This run uses the ASAP7 PDK with modified .lib files. The gates' delay, capacitance and power values were changed, so the results differ from those of the original ASAP7. The other PDK files (.lef, .gds, wire RC) are unchanged.

## src/rtl/dmem_arbiter.sv

```systemverilog
// Round-robin arbiter sharing one data memory between two masters, with bounded locked bursts.
// Zero-cycle grant; registered read response one cycle after a load; losers see ready=0 and must hold.
module dmem_arbiter #(
    parameter int DATA_WIDTH = 32,
    parameter int ADDR_WIDTH = 32,
    parameter int MAX_LOCK   = 16
) (
    input  logic                  clk,
    input  logic                  rst,
    input  logic                  req0_valid,
    output logic                  req0_ready,
    input  logic [ADDR_WIDTH-1:0] req0_addr,
    input  logic [DATA_WIDTH-1:0] req0_wdata,
    input  logic                  req0_we,
    input  logic [2:0]            req0_funct3,
    input  logic                  req0_lock,
    input  logic                  req1_valid,
    output logic                  req1_ready,
    input  logic [ADDR_WIDTH-1:0] req1_addr,
    input  logic [DATA_WIDTH-1:0] req1_wdata,
    input  logic                  req1_we,
    input  logic [2:0]            req1_funct3,
    input  logic                  req1_lock,
    output logic                  resp0_valid,
    output logic [DATA_WIDTH-1:0] resp0_rdata,
    output logic                  resp1_valid,
    output logic [DATA_WIDTH-1:0] resp1_rdata,
    output logic [ADDR_WIDTH-1:0] mem_addr,
    output logic [DATA_WIDTH-1:0] mem_wdata,
    output logic                  mem_we,
    output logic [2:0]            mem_funct3,
    input  logic [DATA_WIDTH-1:0] mem_rdata,
    output logic                  locked,
    output logic                  lock_owner
);

    localparam int CW = $clog2(MAX_LOCK + 1);
    // A locked transfer keeps the lock only while lock_cnt+1 < MAX_LOCK, i.e. lock_cnt < MAX_LOCK-1.
    localparam logic [CW-1:0] CNT_LIMIT = CW'(MAX_LOCK - 1);

    logic                  last_q, last_d;
    logic                  locked_q, locked_d;
    logic                  lock_owner_q, lock_owner_d;
    logic [CW-1:0]         lock_cnt_q, lock_cnt_d;
    logic                  resp0_valid_q, resp0_valid_d;
    logic                  resp1_valid_q, resp1_valid_d;
    logic [DATA_WIDTH-1:0] resp0_rdata_q, resp0_rdata_d;
    logic [DATA_WIDTH-1:0] resp1_rdata_q, resp1_rdata_d;

    logic sel;
    logic cand;
    logic grant;
    logic sel_we;
    logic sel_lock;

    always_comb begin
        sel  = 1'b0;
        cand = 1'b0;
        if (locked_q) begin
            sel  = lock_owner_q;
            cand = lock_owner_q ? req1_valid : req0_valid;
        end else if (req0_valid && req1_valid) begin
            sel  = ~last_q;
            cand = 1'b1;
        end else if (req1_valid) begin
            sel  = 1'b1;
            cand = 1'b1;
        end else if (req0_valid) begin
            sel  = 1'b0;
            cand = 1'b1;
        end
    end

    // No grant can be issued while reset is asserted.
    assign grant      = cand && rst;
    assign req0_ready = grant && !sel;
    assign req1_ready = grant && sel;
    assign sel_we     = sel ? req1_we : req0_we;
    assign sel_lock   = sel ? req1_lock : req0_lock;

    assign mem_addr   = (grant && sel) ? req1_addr   : req0_addr;
    assign mem_wdata  = (grant && sel) ? req1_wdata  : req0_wdata;
    assign mem_funct3 = (grant && sel) ? req1_funct3 : req0_funct3;
    assign mem_we     = grant && sel_we;

    always_comb begin
        last_d        = last_q;
        locked_d      = locked_q;
        lock_owner_d  = lock_owner_q;
        lock_cnt_d    = lock_cnt_q;
        resp0_valid_d = 1'b0;
        resp1_valid_d = 1'b0;
        resp0_rdata_d = resp0_rdata_q;
        resp1_rdata_d = resp1_rdata_q;
        if (grant) begin
            last_d = sel;
            if (sel_lock && (lock_cnt_q < CNT_LIMIT)) begin
                locked_d     = 1'b1;
                lock_owner_d = sel;
                lock_cnt_d   = lock_cnt_q + CW'(1);
            end else begin
                locked_d   = 1'b0;
                lock_cnt_d = '0;
            end
            if (!sel_we) begin
                if (sel) begin
                    resp1_valid_d = 1'b1;
                    resp1_rdata_d = mem_rdata;
                end else begin
                    resp0_valid_d = 1'b1;
                    resp0_rdata_d = mem_rdata;
                end
            end
        end
    end

    always_ff @(posedge clk or negedge rst) begin
        if (!rst) begin
            last_q        <= 1'b1;
            locked_q      <= 1'b0;
            lock_owner_q  <= 1'b0;
            lock_cnt_q    <= '0;
            resp0_valid_q <= 1'b0;
            resp1_valid_q <= 1'b0;
            resp0_rdata_q <= '0;
            resp1_rdata_q <= '0;
        end else begin
            last_q        <= last_d;
            locked_q      <= locked_d;
            lock_owner_q  <= lock_owner_d;
            lock_cnt_q    <= lock_cnt_d;
            resp0_valid_q <= resp0_valid_d;
            resp1_valid_q <= resp1_valid_d;
            resp0_rdata_q <= resp0_rdata_d;
            resp1_rdata_q <= resp1_rdata_d;
        end
    end

    assign resp0_valid = resp0_valid_q;
    assign resp1_valid = resp1_valid_q;
    assign resp0_rdata = resp0_rdata_q;
    assign resp1_rdata = resp1_rdata_q;
    assign locked      = locked_q;
    assign lock_owner  = lock_owner_q;

endmodule

```

## config.mk

```make
export PLATFORM = asap7
export DESIGN_NAME = dmem_arbiter
export DESIGN_NICKNAME = d
export VERILOG_FILES = /design/src/rtl/dmem_arbiter.sv
export SDC_FILE = /design/constraint.sdc
export NUM_CORES = 1
export LEC_CHECK = 0
export ABC_AREA = 1
export BUFFER_PORTS_ARGS = -buffer_cell BUFx2_ASAP7_75t_R
export CAP_MARGIN = 20
export CORE_AREA = 1.5 1.5 14.2 14.4
export CORNER = WC
export DETAILED_ROUTE_END_ITERATION = 10
export DIE_AREA = 0 0 15.7 15.9
export PLACE_DENSITY = 0.82
export SKIP_CTS_REPAIR_TIMING = 1
export SYNTH_ARGS = -nofsm -noshare
export SYNTH_HDL_FRONTEND = slang
export SYNTH_SLANG_ARGS = --single-unit
export TNS_END_PERCENT = 1
export WC_NLDM_LIB_FILES = /design/modified/asap7sc7p5t_AO_RVT_SS_nldm_211120.lib /design/modified/asap7sc7p5t_INVBUF_RVT_SS_nldm_220122.lib /design/modified/asap7sc7p5t_OA_RVT_SS_nldm_211120.lib /design/modified/asap7sc7p5t_SIMPLE_RVT_SS_nldm_211120.lib /design/modified/asap7sc7p5t_SEQ_RVT_SS_nldm_220123.lib
```

## constraint.sdc

```tcl
# times in ps, capacitances in fF
create_clock -name clk -period 530 [get_ports clk]
set_clock_uncertainty 20 [all_clocks]
set_input_delay 132.5 -clock clk [delete_from_list [all_inputs] [get_ports clk]]
set_output_delay 132.5 -clock clk [all_outputs]
set_load 5 [all_outputs]
```

## asap7_excerpts/config.mk

```make
# Excerpt of asap7/config.mk
# The design's config.mk overrides what is set with ?=.
export DONT_USE_CELLS          = *x1p*_ASAP7* *xp*_ASAP7*
export DONT_USE_CELLS          += SDF* ICG*
export PLACE_DENSITY ?= 0.60
export MIN_ROUTING_LAYER       ?= M2
export MIN_CLK_ROUTING_LAYER   ?= M4
export MAX_ROUTING_LAYER       ?= M7
```

## asap7_excerpts/tech.lef

```lef
# Excerpt of asap7/lef/asap7_tech_1x_201209.lef
LAYER M2
  TYPE ROUTING ;
  DIRECTION HORIZONTAL ;
  WIDTH 0.018 ;
  PITCH 0.045 0.036 ;
END M2
LAYER M3
  TYPE ROUTING ;
  DIRECTION VERTICAL ;
  PITCH 0.036 ;
  WIDTH 0.018 ;
END M3
LAYER M4
  TYPE ROUTING ;
  DIRECTION HORIZONTAL ;
  PITCH 0.048 ;
  WIDTH 0.024 ;
END M4
LAYER M5
  TYPE ROUTING ;
  DIRECTION VERTICAL ;
  PITCH 0.048 ;
  WIDTH 0.024 ;
END M5
LAYER M6
  TYPE ROUTING ;
  DIRECTION HORIZONTAL ;
  PITCH 0.064 ;
  WIDTH 0.032 ;
END M6
LAYER M7
  TYPE ROUTING ;
  DIRECTION VERTICAL ;
  PITCH 0.064 ;
  WIDTH 0.032 ;
  TYPE ROUTING ;
  DIRECTION VERTICAL ;
END M7
# Excerpt of asap7/lef/asap7sc7p5t_28_R_1x_220121a.lef
SITE asap7sc7p5t
  CLASS CORE ;
  SIZE 0.054 BY 0.270 ;
END asap7sc7p5t
```

## asap7_excerpts/setRC.tcl

```tcl
# Excerpt of asap7/setRC.tcl
# kohm/um and fF/um, for estimates until the routed wires are extracted.
set_layer_rc -layer M2 -resistance 4.62311E-02 -capacitance 1.84542E-01
set_layer_rc -layer M3 -resistance 3.63251E-02 -capacitance 1.53955E-01
set_layer_rc -layer M4 -resistance 2.03083E-02 -capacitance 1.89434E-01
set_layer_rc -layer M5 -resistance 1.93005E-02 -capacitance 1.71593E-01
set_layer_rc -layer M6 -resistance 1.18619E-02 -capacitance 1.76146E-01
set_layer_rc -layer M7 -resistance 1.25311E-02 -capacitance 1.47030E-01
set_wire_rc -signal -resistance 3.23151E-02 -capacitance 1.73323E-01
set_wire_rc -clock -resistance 5.13971E-02 -capacitance 1.44549E-01
```

## asap7_excerpts/modified/cells.lib

```liberty
/* modified .lib (not the original values) */
/* Excerpt of the modified library that the flow read. Cells: for some kinds of gate, the type with
   the most total area after synthesis of run 1. Some cells of the worst setup path after synthesis
   of run 1 are included. Some of that path's arcs have their delay table, with only the index
   points near the path's slews and loads. Of an arc's conditions, only those that set its delay on
   the path are kept. The other tables are samples, cut to their first index points. All files have
   the units and conditions of the first. Everything else is left out. */
/* /design/modified/asap7sc7p5t_AO_RVT_SS_nldm_211120.lib (modified) */
library (asap7sc7p5t_AO_RVT_SS_nldm_211120) {
  delay_model : table_lookup;
  capacitive_load_unit (1,ff);
  leakage_power_unit : "1pW";
  time_unit : "1ps";
  voltage_unit : "1V";
  nom_voltage : 0.63;
  lu_table_template (delay_template_7x7_x1) {
    variable_1 : input_net_transition;
    variable_2 : total_output_net_capacitance;
  }
  cell (AOI21x1_ASAP7_75t_R) {
    area : 0.11664;
    leakage_power () {
      value : 2803.59;
    }
    pin (Y) {
      direction : output;
      function : "(!A1 * !B) + (!A2 * !B)";
      timing () {
        related_pin : "A1";
        timing_sense : negative_unate;
        timing_type : combinational;
        cell_rise (delay_template_7x7_x1) {
          index_1 ("5, 10");
          index_2 ("0.36, 0.72, 1.44");
          values ( \
            "10.9605, 13.1975, 17.5046", \
            "12.0424, 14.2956, 18.6651" \
          );
        }
      }
    }
    pin (A1) {
      direction : input;
      capacitance : 1.35887;
    }
    pin (A2) {
      direction : input;
      capacitance : 1.16866;
    }
    pin (B) {
      direction : input;
      capacitance : 1.40758;
    }
  }
}
/* /design/modified/asap7sc7p5t_INVBUF_RVT_SS_nldm_220122.lib (modified) */
library (asap7sc7p5t_INVBUF_RVT_SS_nldm_211120) {
  lu_table_template (delay_template_7x7_x1) {
    variable_1 : input_net_transition;
    variable_2 : total_output_net_capacitance;
  }
  cell (BUFx12f_ASAP7_75t_R) {
    area : 0.26244;
    leakage_power () {
      value : 24554.4;
    }
    pin (Y) {
      direction : output;
      function : "A";
      timing () {
        related_pin : "A";
        timing_sense : positive_unate;
        timing_type : combinational;
        cell_fall (delay_template_7x7_x1) {
          index_1 ("40, 80, 160");
          index_2 ("11.52, 23.04");
          values ( \
            "29.5994, 33.9798", \
            "37.2144, 41.8074", \
            "47.4189, 52.2976" \
          );
        }
      }
    }
    pin (A) {
      direction : input;
      capacitance : 3.13314;
    }
  }
  cell (INVx1_ASAP7_75t_R) {
    area : 0.04374;
    leakage_power () {
      value : 834.446;
    }
    pin (Y) {
      direction : output;
      function : "!A";
      timing () {
        related_pin : "A";
        timing_sense : negative_unate;
        timing_type : combinational;
        cell_fall (delay_template_7x7_x1) {
          index_1 ("40, 80");
          index_2 ("0.72, 1.44");
          values ( \
            "13.1129, 17.1795", \
            "17.684, 23.5461" \
          );
        }
      }
    }
    pin (A) {
      direction : input;
      capacitance : 0.665581;
    }
  }
}
/* /design/modified/asap7sc7p5t_OA_RVT_SS_nldm_211120.lib (modified) */
library (asap7sc7p5t_OA_RVT_SS_nldm_211120) {
  lu_table_template (delay_template_7x7_x1) {
    variable_1 : input_net_transition;
    variable_2 : total_output_net_capacitance;
  }
  power_lut_template (power_template_7x7_x1) {
    variable_1 : input_transition_time;
    variable_2 : total_output_net_capacitance;
  }
  cell (OAI21x1_ASAP7_75t_R) {
    area : 0.11664;
    leakage_power () {
      value : 1985.58;
    }
    pin (Y) {
      direction : output;
      function : "(!A1 * !A2) + (!B)";
      timing () {
        related_pin : "A1";
        timing_sense : negative_unate;
        timing_type : combinational;
        cell_rise (delay_template_7x7_x1) {
          index_1 ("5, 10, 20, 40");
          index_2 ("5.76, 11.52");
          values ( \
            "43.038, 76.2276", \
            "44.329, 77.5249", \
            "47.1434, 80.3546", \
            "52.8321, 86.104" \
          );
        }
      }
      timing () {
        related_pin : "A2";
        timing_sense : negative_unate;
        timing_type : combinational;
        cell_rise (delay_template_7x7_x1) {
          index_1 ("20, 40");
          index_2 ("2.88, 5.76");
          values ( \
            "29.7746, 46.4887", \
            "34.4639, 51.0908" \
          );
        }
      }
      timing () {
        related_pin : "B";
        timing_sense : negative_unate;
        timing_type : combinational;
        when : "(!A1 * A2)";
        cell_rise (delay_template_7x7_x1) {
          index_1 ("5, 10");
          index_2 ("2.88, 5.76");
          values ( \
            "14.0429, 22.6058", \
            "15.7188, 24.2696" \
          );
        }
      }
      internal_power () {
        related_pin : "B";
        when : "(!A1 * A2)";
        rise_power (power_template_7x7_x1) {
          index_1 ("5, 10");
          index_2 ("0.72, 1.44");
          values ( \
            "0.413898, 0.419076", \
            "0.406541, 0.411708" \
          );
        }
      }
    }
    pin (A1) {
      direction : input;
      capacitance : 0.976828;
    }
    pin (A2) {
      direction : input;
      capacitance : 0.830649;
    }
    pin (B) {
      direction : input;
      capacitance : 1.10918;
    }
  }
}
/* /design/modified/asap7sc7p5t_SIMPLE_RVT_SS_nldm_211120.lib (modified) */
library (asap7sc7p5t_SIMPLE_RVT_SS_nldm_211120) {
  lu_table_template (delay_template_7x7_x1) {
    variable_1 : input_net_transition;
    variable_2 : total_output_net_capacitance;
  }
  power_lut_template (power_template_7x7_x1) {
    variable_1 : input_transition_time;
    variable_2 : total_output_net_capacitance;
  }
  cell (AND3x1_ASAP7_75t_R) {
    area : 0.08748;
    leakage_power () {
      value : 1733.97;
    }
    pin (Y) {
      direction : output;
      function : "(A * B * C)";
      timing () {
        related_pin : "A";
        timing_sense : positive_unate;
        timing_type : combinational;
        cell_rise (delay_template_7x7_x1) {
          index_1 ("5, 10");
          index_2 ("0.72, 1.44");
          values ( \
            "22.0068, 26.0102", \
            "22.8375, 26.8173" \
          );
        }
      }
    }
    pin (A) {
      direction : input;
      capacitance : 0.559641;
    }
    pin (B) {
      direction : input;
      capacitance : 0.521356;
    }
    pin (C) {
      direction : input;
      capacitance : 0.52055;
    }
  }
  cell (NAND2x1_ASAP7_75t_R) {
    area : 0.08748;
    leakage_power () {
      value : 1774.63;
    }
    pin (Y) {
      direction : output;
      function : "(!A) + (!B)";
      timing () {
        related_pin : "A";
        timing_sense : negative_unate;
        timing_type : combinational;
        cell_rise (delay_template_7x7_x1) {
          index_1 ("5, 10, 20");
          index_2 ("0.72, 1.44, 2.88");
          values ( \
            "12.6808, 16.7017, 24.5741", \
            "14.0737, 18.1291, 26.0342", \
            "17.0706, 21.1015, 29.0068" \
          );
        }
      }
    }
    pin (A) {
      direction : input;
      capacitance : 0.943397;
    }
    pin (B) {
      direction : input;
      capacitance : 0.942933;
    }
  }
  cell (NOR2x1_ASAP7_75t_R) {
    area : 0.08748;
    leakage_power () {
      value : 2921.46;
    }
    pin (Y) {
      direction : output;
      function : "(!A * !B)";
      internal_power () {
        related_pin : "B";
        rise_power (power_template_7x7_x1) {
          index_1 ("5, 10");
          index_2 ("0.72, 1.44, 2.88");
          values ( \
            "0.247107, 0.250703, 0.252678", \
            "0.240482, 0.244795, 0.248404" \
          );
        }
      }
    }
    pin (A) {
      direction : input;
      capacitance : 0.959009;
    }
    pin (B) {
      direction : input;
      capacitance : 0.974767;
    }
  }
  cell (NOR2x2_ASAP7_75t_R) {
    area : 0.1458;
    pin (Y) {
      direction : output;
      function : "(!A * !B)";
      timing () {
        related_pin : "B";
        timing_sense : negative_unate;
        timing_type : combinational;
        cell_fall (delay_template_7x7_x1) {
          index_1 ("40, 80, 160");
          index_2 ("2.88, 5.76, 11.52");
          values ( \
            "17.6735, 23.1875, 32.7657", \
            "24.0467, 31.6629, 43.1563", \
            "33.1182, 43.7659, 59.6574" \
          );
        }
      }
    }
    pin (A) {
      direction : input;
      capacitance : 1.84633;
    }
    pin (B) {
      direction : input;
      capacitance : 1.96576;
    }
  }
  cell (TIEHIx1_ASAP7_75t_R) {
    area : 0.04374;
    leakage_power () {
      value : 1.94105;
    }
    pin (H) {
      direction : output;
      function : "1";
    }
  }
  cell (XNOR2x2_ASAP7_75t_R) {
    area : 0.16038;
    leakage_power () {
      value : 5116.74;
    }
    pin (Y) {
      direction : output;
      function : "(A * B) + (!A * !B)";
      timing () {
        related_pin : "A";
        timing_sense : positive_unate;
        timing_type : combinational;
        when : "B";
        cell_rise (delay_template_7x7_x1) {
          index_1 ("5, 10, 20");
          index_2 ("1.44, 2.88, 5.76");
          values ( \
            "27.7143, 32.829, 41.6662", \
            "28.8644, 33.9809, 42.8191", \
            "31.1313, 36.2384, 45.0793" \
          );
        }
      }
    }
    pin (A) {
      direction : input;
      capacitance : 1.03752;
    }
    pin (B) {
      direction : input;
      capacitance : 0.98761;
    }
  }
}
/* /design/modified/asap7sc7p5t_SEQ_RVT_SS_nldm_220123.lib (modified) */
library (asap7sc7p5t_SEQ_RVT_SS_nldm_220123) {
  lu_table_template (delay_template_7x7) {
    variable_1 : input_net_transition;
    variable_2 : total_output_net_capacitance;
  }
  power_lut_template (passive_power_template_7x1) {
    variable_1 : input_transition_time;
  }
  cell (DFFASRHQNx1_ASAP7_75t_R) {
    area : 0.37908;
    leakage_power () {
      value : 4004.39;
    }
    pin (QN) {
      direction : output;
      function : "IQN";
      timing () {
        related_pin : "CLK";
        timing_sense : non_unate;
        timing_type : rising_edge;
        cell_rise (delay_template_7x7) {
          index_1 ("5, 10");
          index_2 ("0.72, 1.44");
          values ( \
            "52.7878, 58.4793", \
            "54.0772, 59.779" \
          );
        }
      }
    }
    pin (CLK) {
      direction : input;
      capacitance : 0.516439;
      internal_power () {
        when : "(!D * !RESETN * !SETN * !QN)";
        rise_power (passive_power_template_7x1) {
          index_1 ("5, 10");
          values ( \
            "0.201655, 0.200161" \
          );
        }
      }
    }
    pin (D) {
      direction : input;
      capacitance : 0.628095;
    }
    pin (RESETN) {
      direction : input;
      capacitance : 0.83779;
    }
    pin (SETN) {
      direction : input;
      capacitance : 1.22143;
    }
    ff (IQN,IQNN) {
      clear : "!SETN";
      clocked_on : "CLK";
      next_state : "!D";
      preset : "!RESETN";
    }
  }
}
```

# results with the modified .lib
== Use of the excerpt's cells after synthesis of run 1 ==
{| class="wikitable"
|+ Cells by type
! library cell !! count !! total area (um^2)
|-
| DFFASRHQNx1 || 73 || 27.673
|-
| NOR2x1 || 150 || 13.122
|-
| OAI21x1 || 74 || 8.631
|-
| INVx1 || 180 || 7.873
|-
| NAND2x1 || 72 || 6.299
|-
| AND3x1 || 33 || 2.887
|-
| BUFx12f || 6 || 1.575
|-
| AOI21x1 || 2 || 0.233
|-
| XNOR2x2 || 1 || 0.160
|-
| NOR2x2 || 1 || 0.146
|-
| TIEHIx1 || 1 || 0.044
|-
| types not in the excerpt (11) || 69 || 6.765
|-
| all cells || 662 || 75.408
|}

== Slew, load and delay along the worst setup path after synthesis of run 1 ==
No wires, ideal clock.

* Kind: input port to output port
* Input arrival: 132.5 ps

{| class="wikitable"
|+ Arc by arc
! library cell !! timing arc !! edges !! slew at the input (ps) !! fanout !! load (fF) !! arc delay (ps) !! output arrival (ps)
|-
| OAI21x1 || B to Y || fall to rise || 0.0 || 3 || 2.96 || 12.6 || 145.1
|-
| INVx1 || A to Y || rise to fall || 55.3 || 1 || 0.97 || 16.5 || 161.6
|-
| OAI21x1 || A1 to Y || fall to rise || 17.1 || 7 || 7.73 || 57.7 || 219.2
|-
| NOR2x2 || B to Y || rise to fall || 108.1 || 6 || 7.01 || 38.7 || 258.0
|-
| BUFx12f || A to Y || fall to fall || 40.8 || 10 || 22.73 || 34.0 || 292.0
|-
| BUFx4f || A to Y || fall to fall || 21.2 || 10 || 12.46 || 34.1 || 326.1
|-
| OAI21x1 || A2 to Y || fall to rise || 28.4 || 1 || 5.00 || 44.0 || 370.1
|}

* Arrival time: 370.1 ps
* Data required time: 377.5 ps
* Slack: 7.4 ps

# results with the modified .lib
==> results of run 1 <==
-- critical path, delay by kind of cell, from the launching register on --
kind                   cells  cell delay [ps]
and+or+nand+nor            2               50
DFF                        1               92
AOI/OAI and AO/OA          3               75
buffers and inverters      4               97
-- synth_stat cells (all sizes together) --
master / number / share of area
NOR2: 151 / 0.18
AND3: 33 / 0.038
AO21: 1 / 0.0012
TIEHI: 1 / 0.00058
OAI21: 74 / 0.11
DFFASRHQN: 73 / 0.37
INV: 181 / 0.11
BUF: 32 / 0.054
XNOR2: 1 / 0.0021
AOI21: 2 / 0.0031
NOR3: 5 / 0.011
OA21: 1 / 0.0014
NAND2: 74 / 0.087
NAND3: 1 / 0.0021
AND2: 32 / 0.037
-- layout by cell type, fill, tap and decap left out --
cell type | Yosys | final
OA21x2 | 1 | 1
NAND3x1 | 1 | 1
NOR3x1 | 5 | 5
BUFx12f | 6 | 4
BUFx3 | 12 | 42
INVx1 | 180 | 182
BUFx5 | 0 | 2
BUFx10 | 0 | 1
XNOR2x2 | 1 | 1
NOR2x2 | 1 | 1
INVx2 | 1 | 1
BUFx8 | 0 | 1
INVx3 | 0 | 2
OAI21x1 | 74 | 74
BUFx2 | 7 | 283
NAND2x1 | 72 | 72
NAND2x2 | 2 | 2
AND3x1 | 33 | 33
NOR2x1 | 150 | 150
TIEHIx1 | 1 | 73
DFFASRHQNx1 | 73 | 73
AOI21x1 | 2 | 2
BUFx4 | 0 | 9
AO21x1 | 1 | 1
BUFx6f | 3 | 3
AND2x2 | 32 | 32
-- layout make-up --
| class | count | area share |
|---|---|---|
| well taps | 94 | 0.0262 |
| clock inverters | 4 | 0.00223 |
| flip-flops and latches | 73 | 0.264 |
| multi-input cells | 375 | 0.341 |
| clock buffers | 11 | 0.0118 |
| repair buffers | 334 | 0.249 |
| inverters | 181 | 0.0757 |
| tie cells | 73 | 0.0305 |
-- final timing paths --
path	from	end	slack, ps	cells past startpoint
max in group asynchronous	rst	last_q	308	2
max	locked	mem_addr[7]	-24	9
min	last_q	last_q	46	1
min reg2reg	last_q	last_q	46	1
max reg2reg	locked	resp1_rdata[30]	111	9
min in group asynchronous	rst	lock_owner	103	2
-- registers in the layout, summed over array words and instances (netlist names) --
register     flops
last_q           1
lock_cnt_q       4
lock_owner       1
locked           1
resp0_rdata     32
resp0_valid      1
resp1_rdata     32
resp1_valid      1
-- per-stage QoR --
| stage | TNS [ps] | hold slack [ps] |
|---|---|---|
| detailed placement | 0 | 47.0 |
| finish | -810 | 46.0 |
| global route | -2021 | 48.9 |
| CTS | -1501 | 46.8 |
| global placement | 0 | 46.2 |
| floorplan | 0 | 44.2 |
-- cell families (layout without fill, tap and decap cells) --
kind of cell              Yosys count  after routing  synth area share
AOI/OAI and AO/OA                  78             78             0.120
xor gates and xnor gates            1              1           0.00213
buffers and inverters             213            530             0.159
DFF                                73             73             0.367
other                               1             73          0.000580
and+or+nand+nor                   296            296             0.352
-- routing by layer --
layer  global-route usage  vias to the layer above  share of wire
M7                      0                        -              0
M6                      0                        0              0
M5                 0.0525                        0          0.092
M4                 0.0986                      143           0.21
M3                  0.167                      503           0.39
M2                  0.191                     3122           0.30
M1                      -                     2588              -
-- where the power goes --
part | switching [W] | internal [W]
combinational | 0.000398 | 0.000278
clock | 0.0000488 | 0.0000451
sequential | 0.0000245 | 0.000213
total | 0.000471 | 0.000536
==> metrics.txt, run 1 <==
outcome finished, violations left; failing checks negative setup slack; H-tree depth 3; routability cong. 0.606; Data required, critical path 378 ps; M2 wire length 645 µm; Fin. Hold Viols 0; maximum vdd ir drop 2.45 mV; total power 0.00101 W; initial drt markers 175; Starting Density 0.470; final slew viol count 0; via count 6,356; Clk Latency, worst-skew pair 70 ps; Arrival @ worst endpoint 401 ps; placed cells 1,124; RSZ-0062 raised after global routing true; Max-cap violations 0; Mapped Cells 662; slowest stage cell, crit path DFFASRHQNx1; Via density 5.55; area grow syn2layout 39.0%; io pins 312; #FFs+latches synth 73; Final setup violation count 64; Worst-Margin Slew 200 ps; drt pass-1 iters 4; Finished Cell Area 105 µm²; pwr dens 9620 nW/µm²; yosys warns 1; Tmin final 554 ps; ANT nets after route 0; Seq/Total Area, Yosys 0.367; crit end category output pin; # port buffers 311; Pleak 1770 nW; worst-path fanout max 31; maximum clock insertion buffer count 2; CP cell instances OAI21x1, INVx1, OAI21x1, NOR2x2, BUFx6f, BUFx12f, NAND2x1, OAI21x1, BUFx2; DIE AREA 250 µm²; DRC 0; die height 15.9 µm; die extent in x 15.7 µm; pre-CTS setup slack 8.28 ps; CTS Buf Count 9; HPWL after DPL 1770 µm; CP max stage delay 92 ps; Wirelength per Cell 1.85 µm; Multi-input gate area 35.7 µm²; largest net degree at the start of global routing 76; Critical Path Start Type flop; placed cell areas 102 µm²; Final Util 0.654; Hold Path Class flop to flop; FP Rows 47; DRT Wirelength 2120 µm; area of the core 160 µm²; final net count 1,221; FF/Latch Area 27.7 µm²; Routed M3 length 831 µm; Peak Freq 1810 MHz; wire length on M4 449 µm; fraction of layout cells with a size suffix above 1 0.366; sink count of the clock tree 73; n_diodes 0; Mapped Area 75.4 µm²; number of global-route vias before repair 6,163; final worst slack -23.5 ps; CTS root buffer BUFx4; Crit Path Category flop to output pin; Post-Syn Area per Cell 0.114 µm²; fin crit share 1.04; CP dominant cell by count OAI21x1; Layout Cells excl Fill 1,145; fillers 896; total gr overflow 0; global-route wire length before repair 3180 µm; Yosys cell types 22; CTS tree built; slew margin rel. 0.376; clk slew on worst S/H paths 26 ps; gr usage total 0.102
Note: power is estimated with default switching activity, not from simulation.
==> run 2: changes to the inputs <==
GPL_ROUTABILITY_DRIVEN = 0   (was default)
GPL_TIMING_DRIVEN = 0   (was default)
# results with the modified .lib
==> run 2 against run 1 <==
  * The flow still finishes with violations (negative setup slack)
  * Setup slack got worse by 16 ps
  * Design area rose by 3.4%
  * Cell count rose by 1.7%
  * Global-route usage rose by 0.22 points
  * Worst hold slack got worse by 11 ps
  * Sequential cell count did not move
  * Via count rose by 1.4%
  * Critical endpoint is now mem_wdata[19]
  * Largest cell class unchanged
==> metrics.txt, run 2 (synthesis gave the netlist of run 1 again) <==
outcome finished, violations left; failing checks negative setup slack; Pleak 1980 nW (+12%); RSZ-0062 raised after global routing true; Final setup violation count 69 (+7.8%); area grow syn2layout 43.8%; placed cells 1,141 (+1.5%); CP max stage delay 84 ps (-8 ps); Tmin final 570 ps (+16.0 ps); FP Rows 47 (unchanged); Crit Reg-Reg Startpoint locked; final worst slack -39.5 ps (-16.0 ps); via count 6,447 (+1.4%); pwr dens 9630 nW/µm² (about the same); most frequent cells in the layout 265 x BUFx2, 181 x INVx1, 149 x NOR2x1; ANT nets after route 0 (unchanged); global-route wire length before repair 3220 µm (+1.3%); # port buffers 311 (unchanged); Starting Density 0.470 (unchanged); Routed M3 length 885 µm (+6.5%); Clk Latency, worst-skew pair 71 ps (about the same); CP cell instances OAI21x1, INVx1, OAI21x1, BUFx3, NOR2x2, BUFx12f, BUFx12f, NAND2x1, OAI21x1, BUFx3; Peak Freq 1760 MHz (-2.8%); DRC 0 (unchanged); sink count of the clock tree 73 (unchanged); final slew viol count 0 (unchanged); CTS tree built; io pins 312 (unchanged); initial drt markers 94 (-46%); CTS Buf Count 9 (unchanged); M2 wire length 667 µm (+3.4%); Worst-Margin Slew 132 ps (-68.2 ps); maximum vdd ir drop 2.57 mV (+4.6%); Fin. Hold Viols 0 (unchanged); n_diodes 0 (unchanged); HPWL after DPL 1870 µm (+5.5%); drt pass-1 iters 3 (-1); Critical Path Start Type flop; Layout Cells excl Fill 1,165 (+1.7%); Hold WS 35.1 ps (-11.0 ps); most common cell after layout, fill and taps aside BUFx2; slew margin rel. 0.589 (+0.213); worst-path fanout max 10 (-68%); total gr overflow 0 (unchanged); Via density 5.53 (-0.31%); gr usage total 0.104 (+0.00222); CTS root buffer BUFx4; wire length on M4 449 µm (unchanged); Hold Path Class input port to asynchronous set/reset pin; Crit Path Category flop to output pin; H-tree depth 3 (unchanged); number of global-route vias before repair 6,324 (+2.6%); die extent in x 15.7 µm (unchanged); fraction of layout cells with a size suffix above 1 0.389 (+0.0230); final net count 1,241 (+1.6%); Data required, critical path 378 ps (about the same); largest net degree at the start of global routing 31 (-59%); DRT Wirelength 2190 µm (+3.0%); CP dominant cell by count OAI21x1; Wirelength per Cell 1.88 µm (+1.2%); maximum clock insertion buffer count 2 (unchanged); Arrival @ worst endpoint 417 ps (+16 ps); Crit. Startpoint locked; DIE AREA 250 µm² (unchanged); clk slew on worst S/H paths 30 ps (+3 ps); area of the core 160 µm² (unchanged); crit end category output pin; fin crit share 1.07 (+0.0301); slowest stage cell, crit path DFFASRHQNx1; Max-cap violations 0 (unchanged); die height 15.9 µm (unchanged)
-- run 2: area by class of cell --
class | instances | area, µm²
Timing Repair Buffer | 322 | 24.8
Clock buffer | 10 | 1.06
Multi-Input combinational cell | 375 | 36.4
Fill cell | 905 | 51.9
Tap cell | 94 | 2.74
Clock inverter | 5 | 0.379
Inverter | 181 | 7.93
Buffer | 32 | 4.29
Sequential cell | 73 | 27.7
Tie cell | 73 | 3.19
-- run 2: path summary, 6_finish.rpt --
path                            cells after the start  slack, ps               to
min in group clk                                    1         46           last_q
worst min register to register                      1         46           last_q
max in group asynchronous                           1        375           last_q
worst max-delay path                               10        -40    mem_wdata[19]
worst min-delay path                                1         35   resp1_rdata[9]
worst max register to register                     10        147  resp0_rdata[12]
-- run 2: power by group --
part / switching [W] / total (W) / internal (W)
Sequential: 0.0000239 / 0.000237 / 0.000213
Clock: 0.0000521 / 0.0000923 / 0.0000401
Combinational: 0.000410 / 0.000715 / 0.000303
-- run 2: per-layer routing --
metal | vias up | GRT usage | part of all wire
M1 | 2628 | - | -
M2 | 3141 | 0.192 | 0.31
M3 | 530 | 0.181 | 0.40
M4 | 148 | 0.0966 | 0.21
M5 | 0 | 0.0480 | 0.084
M6 | 0 | 0 | 0
M7 | - | 0 | 0
-- run 2: worst max-delay path, delay by kind of cell (launching register included) --
family                 cells  cell delay (ps)
flip-flops                 1               84
AO/OA/AOI/OAI              3               75
buffers and inverters      5              130
AND/OR/NAND/NOR            2               45
-- run 2: per-stage QoR --
step                setup WS, ps  area (µm²)  TNS (ps)  power, W   util
floorplan                   7.41        78.6         0  0.000727      -
global placement            -301         104    -29588  0.000921  0.648
detailed placement          -119         105     -7658  0.000926  0.652
CTS                         -123         106     -7912   0.00102  0.661
global route               -57.4         108     -3416   0.00108  0.676
finish                     -39.5         108     -2290   0.00104  0.676
